### src/rtl/ram_reader.sv
// Burst reader for a RAM16K-style memory: streams count words from base with a valid/ready handshake.
// Optional clear-on-read behaviour is enabled by defining RAM_READER_CLEAR_EN.
module ram_reader #(
  parameter int ADDR_W = 14,
  parameter int DATA_W = 16
) (
  input  logic              clk,
  input  logic              reset,
  input  logic              start,
  input  logic [ADDR_W-1:0] base,
  input  logic [ADDR_W:0]   count,
  output logic [ADDR_W-1:0] ram_address,
  output logic              ram_load,
  output logic [DATA_W-1:0] ram_in,
  input  logic [DATA_W-1:0] ram_out,
  output logic [DATA_W-1:0] data_out,
  output logic              data_valid,
  input  logic              data_ready,
  output logic              data_last,
  output logic              busy,
  output logic              done
);

  typedef enum logic [1:0] {
    IDLE  = 2'd0,
    READ  = 2'd1,
    VALID = 2'd2,
    DONE  = 2'd3
  } state_t;

  localparam logic [ADDR_W:0] REM_ONE = (ADDR_W+1)'(1);

  state_t              state_reg, state_next;
  logic [ADDR_W-1:0]   addr_reg, addr_next;
  logic [ADDR_W:0]     remaining_reg, remaining_next;
  logic [DATA_W-1:0]   data_reg, data_next;

  always_ff @(posedge clk) begin
    if (reset) begin
      state_reg     <= IDLE;
      addr_reg      <= '0;
      remaining_reg <= '0;
      data_reg      <= '0;
    end else begin
      state_reg     <= state_next;
      addr_reg      <= addr_next;
      remaining_reg <= remaining_next;
      data_reg      <= data_next;
    end
  end

  always_comb begin
    state_next     = state_reg;
    addr_next      = addr_reg;
    remaining_next = remaining_reg;
    data_next      = data_reg;
    case (state_reg)
      IDLE: begin
        if (start) begin
          if (count != '0) begin
            addr_next      = base;
            remaining_next = count;
            state_next     = READ;
          end else begin
            state_next = DONE;
          end
        end
      end
      READ: begin
        data_next  = ram_out;
        state_next = VALID;
      end
      VALID: begin
        // Handshake only advances the burst; while stalled every output holds.
        if (data_ready) begin
          if (remaining_reg == REM_ONE) begin
            state_next = DONE;
          end else begin
            addr_next      = addr_reg + 1'b1;
            remaining_next = remaining_reg - REM_ONE;
            state_next     = READ;
          end
        end
      end
      DONE: begin
        state_next = IDLE;
      end
      default: begin
        state_next = IDLE;
      end
    endcase
  end

  assign ram_address = addr_reg;
  assign data_out    = data_reg;
  assign data_valid  = (state_reg == VALID);
  assign data_last   = (state_reg == VALID) && (remaining_reg == REM_ONE);
  assign busy        = (state_reg != IDLE);
  assign done        = (state_reg == DONE);

`ifdef RAM_READER_CLEAR_EN
  // The RAM returns the old word combinationally and stores zero at the same edge.
  assign ram_load = (state_reg == READ);
  assign ram_in   = '0;
`else
  assign ram_load = 1'b0;
  assign ram_in   = '0;
`endif

endmodule

### config.mk
export PLATFORM = ihp-sg13g2
export DESIGN_NAME = ram_reader
export DESIGN_NICKNAME = d
export VERILOG_FILES = /design/src/rtl/ram_reader.sv
export SDC_FILE = /design/constraint.sdc
export NUM_CORES = 1
export LEC_CHECK = 0
export ABC_AREA = 1
export BUFFER_PORTS_ARGS = -buffer_cell sg13g2_buf_2
export CORE_ASPECT_RATIO = 1.5
export CORE_MARGIN = 22
export CORE_UTILIZATION = 56
export CTS_CLUSTER_SIZE = 8
export DETAILED_ROUTE_END_ITERATION = 6
export GPL_TIMING_DRIVEN = 0
export PLACE_DENSITY = 0.91
export SLEW_MARGIN = 20
export SYNTH_ARGS = -nofsm -noshare
export SYNTH_HDL_FRONTEND = slang
export SYNTH_SLANG_ARGS = --single-unit
### constraint.sdc
create_clock -name clk -period 2.65 [get_ports clk]
set_clock_uncertainty 0.1 [all_clocks]
set_input_delay 0.53 -clock clk [delete_from_list [all_inputs] [get_ports clk]]
set_output_delay 0.53 -clock clk [all_outputs]
set_load 0.005 [all_outputs]
# --- Yosys cells after proc, flatten, opt, wreduce, memory -nomap -nowiden ---
# Cells that the tools add are included.
word_totals:
  ff_bits: 47
  out_inout_bits: 51
  word_cells: 36
  in_bits: 49
classes:
  addsub: 2
  n_reduce_logical: 7
  muxes: 15
  n_eq_ne: 8
ops:
  columns: ["cell", "n"]
  rows:
  - ["two-way mux 15 bit", 4]
  - ["two-way mux 14 bit", 4]
  - ["one-hot mux 15 bit (2 select lines)", 1]
  - ["one-hot mux 14 bit (2 select lines)", 1]
  - ["== test 15 x 1 -> 1 bit (second input constant)", 1]
  - ["nonzero test 15 bit", 1]
  - ["subtractor 15 x 1 -> 15 bit (second input constant)", 1]
  - ["adder 14 x 1 -> 14 bit (second input constant)", 1]
  - ["two-way mux 2 bit", 4]
  - ["one-hot mux 2 bit (4 select lines)", 1]
  - ["!= test 2 bit (second input constant)", 3]
  - ["AND reduction 5 bit", 1]
  - ["== test 2 bit (second input constant)", 2]
  - ["nonzero test 2 bit", 2]
  - ["== test 2 x 1 -> 1 bit (second input constant)", 1]
  - ["logical NOT 2 bit", 1]
  - ["!= test 2 x 1 -> 1 bit (second input constant)", 1]
  - ["AND reduction 2 bit", 1]
  - ["logical AND 1 bit", 1]

# --- Logic depth before layout (Yosys ltp) ---
# Gate-level depths: netlist (run 1).
logic_depth:
  ltp_word: 4
  depth_mapped: 12
  depth_no_buf: 11

# --- Worst setup path before layout (run 1) ---
# OpenSTA, ideal clock, no wires.
synth_timing:
  kind: "reg-to-output"
  startpoint: "register state_reg[1]"
  endpoint: "output port data_last"
  path_buffers: 2
  stages_incl_launch_ff: 7
  slack_ps: 1093
  required_ps: 2020
  arrival_ps: 927
  cell_sequence: "dfrbpq_1 > inv_1 > nor2_2 > buf_1 > buf_1 > nand4_1 > nor4_1"
synth_via:
  elab_chain_len: 2
synth_lines:
  columns: ["element", "line_no", "text"]
  rows:
  - ["start, declared", "33", "state_t state_reg, state_next;"]
  - ["start signal, assigned", "45", "state_reg <= state_next;"]
  - ["== test 2 bit", null, null]
  - ["named net data_valid", "17", "output logic data_valid,"]
  - ["logical AND 1 bit", "97", "assign data_last = (state_reg == VALID) && (remaining_reg == REM_ONE);"]
  - ["end, declared", "19", "output logic data_last,"]
# The timed path passes the listed nets, and every way through them passes these cells.

# --- Worst setup path after layout (run 1) ---
layout_timing:
  startpoint: "register state_reg[1]"
  endpoint: "output port data_last"
layout_via:
  elab_chain_len: 2
layout_lines:
  columns: ["element", "line_no"]
  rows:
  - ["== test 2 bit", "97"]
  - ["logical AND 1 bit", "97"]
# Every way passes these cells.

==> out/metrics.csv, run 1 <==
stage;metric;value;unit
detailed_routing;vias_per_cell;5.588;
setup_path;path_delay_family;buffers and inverters;
floorplanning;die_w;121.3;um
place;dp_worst_setup_slack;0.5688;ns
setup_path;crit_type;reg2out;
clock_network;root_buffer;buf_4;
setup_path;path_depth;9;
timing;fin_crit;2.330;ns
floorplanning;core-area;8709;um^2
clock_network;cts_tree;built;
synth;syn_avg_cell_area;13.72;um^2
clock_network;cts_setup_buffers;0;
power_and_ir_drop;power_density;272.2;nW/um^2
synth;synth.distinct_cells;28;
clock_network;cts_sinks;47;
synth;synth_xor_area_share;1.446;%
setup_path;r2r_end;remaining_reg[4];
synth;netlist_area;5020;um^2
timing;hold_viol;0;
clock_network;path_clk_slew;0.05;ns
floorplanning;die_y;160.0;um
synth;synth_compound_gate_area_share;18.86;%
layout;nNetsFinal;587;
timing;tns;0;ns
timing;timing.hold.ws;0.2260;ns
setup_path;critPathCapture;data_last;
setup_path;cpMaxStageDelayCell;dfrbpq_1;
detailed_routing;dr.first_iter.drc_count;215;
setup_path;crit_path_cell_trace;inv_1, nor2_2, buf_1, buf_1, buf_1, buf_1, nand4_1, nor4_1, buf_2;
timing;timing_worst_slew_pin_value;0.2731;ns
layout;layout.cells.non_filler;537;
floorplanning;ioPinCount;100;
synth;yosysSeqAreaShare;45.86;%
timing;rsz0062_at_grt;no;
synth;synth_warnings;1;
setup_path;r2r_start;state_reg[1];
global_route;grt_max_degree;9;
clock_network;cts_buffers;9;
synth;synth_most_common_cell;a21oi_1;
timing;drv_fanout;0;
synth;synth_top_cell_area_share;45.86;%
outcome;status;finished clean;
place;hpwl;11070;um
synth;ys.flop_type;dfrbpq_1;
place;gp_congestion;0.5481;
detailed_routing;drc;0;
setup_path;r2r_slack;0.83;ns
setup_path;crit_top_cell;buf_1;
timing;timing.final.crit_share;87.93;%
layout;drive_above_1_share;20.48;%
flow_run;maxCapViolCount;0;
setup_path;cp_max_fo;8;
layout;antenna_cells;0;
layout;design_area;6472;um^2
clock_network;cts_resized;0;
timing;slew_headroom;89.11;%
timing;fmax;429.2;MHz
clock_network;cts_max_path_buffers;2;
detailed_routing;routed_wl;13240;um
detailed_routing;avgRoutedWirePerCell;24.66;um
floorplanning;start_util;57.65;%
synth;netlist_instances;366;
synth;synth_area_leaders;dfrbpq_1 46%, a21oi_1 11%, o21ai_1 7.8%, nand2_1 5.8%, buf_1 4.5%;
layout;area_delta_synth_final;28.91;%
floorplanning;rows;30;
detailed_routing;ant_nets;0;
synth;ys_ff_latch;47;
global_route;gr-total-overflow;0;
global_route;antenna_found_initial;0;
global_route;grt_pass1_wl;19800;um
place;placed_cell_area;6336;um^2
detailed_routing;firstDrtPassIters;4;
clock_network;clkLatencyLatePin;0.23;ns
setup_path;critPathRequiredTime;2.02;ns
floorplanning;dieArea;19410;um^2
synth;synth_simple_gate_area_share;23.46;%
setup_path;rr_worst_depth;13;
clock_network;cts_max_level;3;
synth;synth_top_cell_by_area;dfrbpq_1;
setup_path;critPathArrivalTime;1.70;ns
global_route;grt_pass1_vias;2855;
clock_network;cts_hold_buf;0;
setup_path;crit_path_start;state_reg[1];
setup_path;crit_buf_inv;6;
timing;maxSlewViolCount;0;
power_and_ir_drop;p_leak;173.7;nW
setup_path;slowest_delay;0.20;ns
timing;setup_ws;0.3199;ns
place;portBuffers;81;
synth;synth_comb_area_leader;simple AND/OR/NAND/NOR gates;
place;dp_cells;527;
synth;synthTopCellsByCount;59 x a21oi_1, 47 x dfrbpq_1, 43 x o21ai_1, 41 x inv_1, 40 x nand2_1;
synth;synthMuxAreaShare;0;%
detailed_routing;vias;3001;
power_and_ir_drop;ir_drop;3.952;mV
setup_path;crit_path_end_kind;output port;
timing;setup_viol;0;
setup_path;start_kind;register;
worst_hold_path;hp-class;reg2reg;
floorplanning;taps;0;
layout;largest_reg_flops;16;
global_route;grt_util_all_layers;9.494;%
cell type report:
type | instances | area (um^2)
inverter | 42 | 230.4
clock buffer | 9 | 130.6
tie | 64 | 464.5
buffer | 36 | 275.8
fill | 412 | 2237
clock inverter | 1 | 5.443
multi-input combinational | 239 | 2197
timing repair buffer | 99 | 865.5
sequential | 47 | 2302
cells by family after synthesis:
| family | Yosys count |
|---|---|
| simple gates | 130 |
| compound gates | 104 |
| buf+inv | 78 |
| flops | 47 |
| xor+xnor | 5 |
| other cells | 2 |
per-stage QoR:
step	util, %	total power [mW]
after floorplan	-	1.326
after global placement	71.25	1.450
after detailed placement	72.75	1.480
after CTS	74.31	1.755
after global routing	74.31	1.827
final	74.31	1.762
cell usage in the layout (no fill, tap or decap):
cell type  count
and3_1         1
inv_2          1
o21ai_1       43
nor3_2         6
xnor2_1        5
nor2b_1       15
buf_4         10
inv_1         42
buf_2         85
nor2b_2        1
nor2_2         4
nand4_1        7
nand3b_1       1
nand3_1        7
tielo         17
nor2_1        13
tiehi         47
nor4_1         6
nand2_2        2
nand2b_2       1
a22oi_1        2
nor3_1        16
nand2b_1       6
nand2_1       40
buf_1         49
a21oi_1       59
and2_1         4
dfrbpq_1      47
worst min-delay path by stage:
stage                      startpoint                 to  depth (start not counted)
floorplan           remaining_reg[14]  remaining_reg[14]                          2
global placement    remaining_reg[14]  remaining_reg[14]                          2
detailed placement  remaining_reg[14]  remaining_reg[14]                          2
CTS                 remaining_reg[14]  remaining_reg[14]                          2
global route        remaining_reg[14]  remaining_reg[14]                          2
finish              remaining_reg[14]  remaining_reg[14]                          2
report_power, final:
| part | switching (mW) | internal (mW) |
|---|---|---|
| sequential | 0.0532 | 1.07 |
| combinational | 0.206 | 0.148 |
| clock | 0.159 | 0.126 |
worst reg2reg max path: stages (launching register included):
cell,delay [ns]
dfrbpq_1,0.20
inv_1,0.05
nor2_2,0.13
nand3_1,0.10
nor3_1,0.11
nand4_1,0.12
nand2_1,0.12
nor2b_2,0.06
buf_2,0.10
buf_1,0.15
buf_4,0.12
buf_1,0.17
o21ai_1,0.14
a21oi_1,0.05
metal layers:
| layer | part of all wire [%] | track usage, % | wire (um) | vias up |
|---|---|---|---|---|
| Metal5 | 0 | 0 | 0 | - |
| Metal2 | 54 | 26.72 | 7177 | 1318 |
| Metal4 | 8.6 | 0.3621 | 1139 | 0 |
| Metal3 | 37 | 12.49 | 4927 | 171 |
| Metal1 | - | - | - | 1512 |
Note: power is estimated with default switching activity, not from simulation.
==> run 2, diff against run 1 <==
--- a/config.mk
+++ b/config.mk
@@ -8,7 +8,7 @@
 export ABC_AREA = 1
 export BUFFER_PORTS_ARGS = -buffer_cell sg13g2_buf_2
 export CORE_ASPECT_RATIO = 1.5
-export CORE_MARGIN = 22
+export CORE_MARGIN = 25
 export CORE_UTILIZATION = 56
 export CTS_CLUSTER_SIZE = 8
 export DETAILED_ROUTE_END_ITERATION = 6
==> run 2 against run 1 <==
  * Final area unchanged
  * Critical path type unchanged
  * Register-to-register slack got worse by 0.04 ns
  * Critical path depth unchanged
  * Critical endpoint unchanged
  * Combinational power about the same
  * Hold slack gained 0.0065 ns
  * Total power fell by 0.48%
  * Utilization stayed put
==> out/metrics.csv, run 2 (synthesis gave the netlist of run 1 again) <==
stage;metric;value;unit
timing;timing.final.crit_share;89.94;%
timing;setup_viol;0;
floorplanning;ioPinCount;100;
floorplanning;dieArea;21130;um^2
layout;nNetsFinal;587;
detailed_routing;avgRoutedWirePerCell;24.64;um
setup_path;r2r_start;state_reg[0];
power_and_ir_drop;ir_drop;3.531;mV
setup_path;critPathArrivalTime;1.75;ns
worst_hold_path;hold_depth;2;
floorplanning;core-area;8709;um^2
clock_network;cts_buffers;9;
setup_path;path_delay_family;buffers and inverters;
detailed_routing;vias;3002;
power_and_ir_drop;p_int;1.344;mW
worst_hold_path;hp-class;reg2reg;
timing;tns;0;ns
clock_network;cts_resized;0;
timing;setup_ws;0.2665;ns
setup_path;slowest_delay;0.20;ns
setup_path;r2r_end;ram_address[3];
floorplanning;die_y;166.0;um
global_route;grt_max_degree;9;
timing;rsz0062_at_grt;no;
clock_network;cts_sinks;47;
layout;regArea;2302;um^2
timing;maxSlewViolCount;0;
layout;mostFrequentLayoutCell;buf_2;
layout;antenna_cells;0;
detailed_routing;routed_wl;13230;um
setup_path;cp_max_fo;8;
power_and_ir_drop;p_leak;174.1;nW
power_and_ir_drop;totalPowerFinal;1.753;mW
power_and_ir_drop;power.switching;0.4088;mW
worst_hold_path;hold_path.startpoint;remaining_reg[13];
detailed_routing;ant_nets;0;
layout;drive_above_1_share;20.48;%
power_and_ir_drop;power_frac_seq;64.0;%
layout;multi_input_area;2197;um^2
layout;final_cell_mix;85 x buf_2, 59 x a21oi_1, 49 x buf_1;
power_and_ir_drop;clkPwrFrac;15.8;%
power_and_ir_drop;swShare;23.32;%
layout;fillers;420;
clock_network;path_clk_slew;0.05;ns
setup_path;crit_buf_inv;6;
timing;timing_worst_slew_pin_value;0.2681;ns
setup_path;critPathRequiredTime;2.02;ns
setup_path;crit_path_cell_trace;inv_1, nor2_2, buf_1, buf_1, buf_1, buf_1, nand4_1, nor4_1, buf_2;
setup_path;crit_top_cell;buf_1;
setup_path;cpMaxStageDelayCell;dfrbpq_1;
clock_network;cts_max_path_buffers;2;
detailed_routing;dr.first_iter.drc_count;249;
setup_path;start_kind;register;
power_and_ir_drop;power_density;270.9;nW/um^2
outcome;status;finished clean;
global_route;grt_util_all_layers;8.673;%
timing;slew_headroom;89.31;%
layout;layout.cells.non_filler;537;
setup_path;crit_path_end_kind;output port;
setup_path;rr_worst_depth;12;
place;gp_congestion;0.5477;
clock_network;cts_max_level;3;
detailed_routing;firstDrtPassIters;4;
floorplanning;die_w;127.3;um
setup_path;crit_type;reg2out;
global_route;gr-total-overflow;0;
clock_network;root_buffer;buf_4;
place;hpwl;11150;um
floorplanning;rows;30;
timing;hold_viol;0;
detailed_routing;vias_per_cell;5.590;
floorplanning;start_util;57.65;%
timing;drv_fanout;0;
power_and_ir_drop;power_frac_comb;20.2;%
layout;largest_reg_flops;16;
setup_path;r2r_slack;0.79;ns
clock_network;cts_hold_buf;0;
layout;area_delta_synth_final;28.91;%
flow_run;maxCapViolCount;0;
timing;fmax;419.6;MHz
global_route;grt_pass1_vias;2846;
global_route;antenna_found_initial;0;
place;dp_cells;527;
global_route;grt_pass1_wl;19970;um
place;dp_worst_setup_slack;0.5858;ns
detailed_routing;drc;0;
clock_network;clkLatencyLatePin;0.23;ns
worst_hold_path;min_to;remaining_reg[13];
timing;fin_crit;2.384;ns
clock_network;cts_setup_buffers;0;
floorplanning;taps;0;
clock_network;cts_tree;built;
place;portBuffers;81;
-- run 2: stage by stage --
stage / hold slack, ns / cell area, um^2 / utilization (%)
floorplan: 0.1786 / 5470 / -
global placement: 0.2015 / 6205 / 71.25
detailed placement: 0.2130 / 6336 / 72.75
CTS: 0.2269 / 6472 / 74.31
global route: 0.2490 / 6472 / 74.31
finish: 0.2325 / 6472 / 74.31
-- run 2: power by group through the flow --
stage / combinational [mW] / clock [mW] / sequential [mW]
2_1_floorplan: 0.205 / 0 / 1.12
3_3_place_gp: 0.322 / 0 / 1.13
3_5_place_dp: 0.347 / 0 / 1.13
4_1_cts: 0.349 / 0.283 / 1.12
5_1_grt: 0.396 / 0.312 / 1.13
6_report: 0.354 / 0.277 / 1.12
-- run 2: how the worst max path moves through the flow --
stage	start	endpoint	slack, ns	cells past startpoint
final	state_reg[1]	data_last	0.27	9
after global routing	state_reg[1]	data_last	0.14	9
after CTS	state_reg[1]	data_last	0.31	9
after detailed placement	state_reg[1]	data_last	0.59	9
after global placement	state_reg[1]	data_last	0.75	7
after floorplan	state_reg[1]	data_last	1.09	6
-- run 2: cell type report --
type,instances,area share [%]
Timing Repair Buffer,99,13.37
Buffer,36,4.261
Sequential cell,47,35.58
Inverter,42,3.560
Multi-Input combinational cell,239,33.95
Tie cell,64,7.177
Clock inverter,1,0.08410
Clock buffer,9,2.019
-- run 2: routing by layer --
layer / GRT usage (%) / wire length, um
Metal2: 24.18 / 7085
Metal5: 0 / 27
Metal4: 0.2781 / 1066
Metal3: 11.52 / 5054
-- run 2: worst reg2reg max path: cells and delay by family (launching register included) --
kind | cells | stage delay (ns)
buffers and inverters | 5 | 0.60
flip-flops | 1 | 0.21
AO/OA/AOI/OAI | 2 | 0.19
AND/OR/NAND/NOR | 5 | 0.63
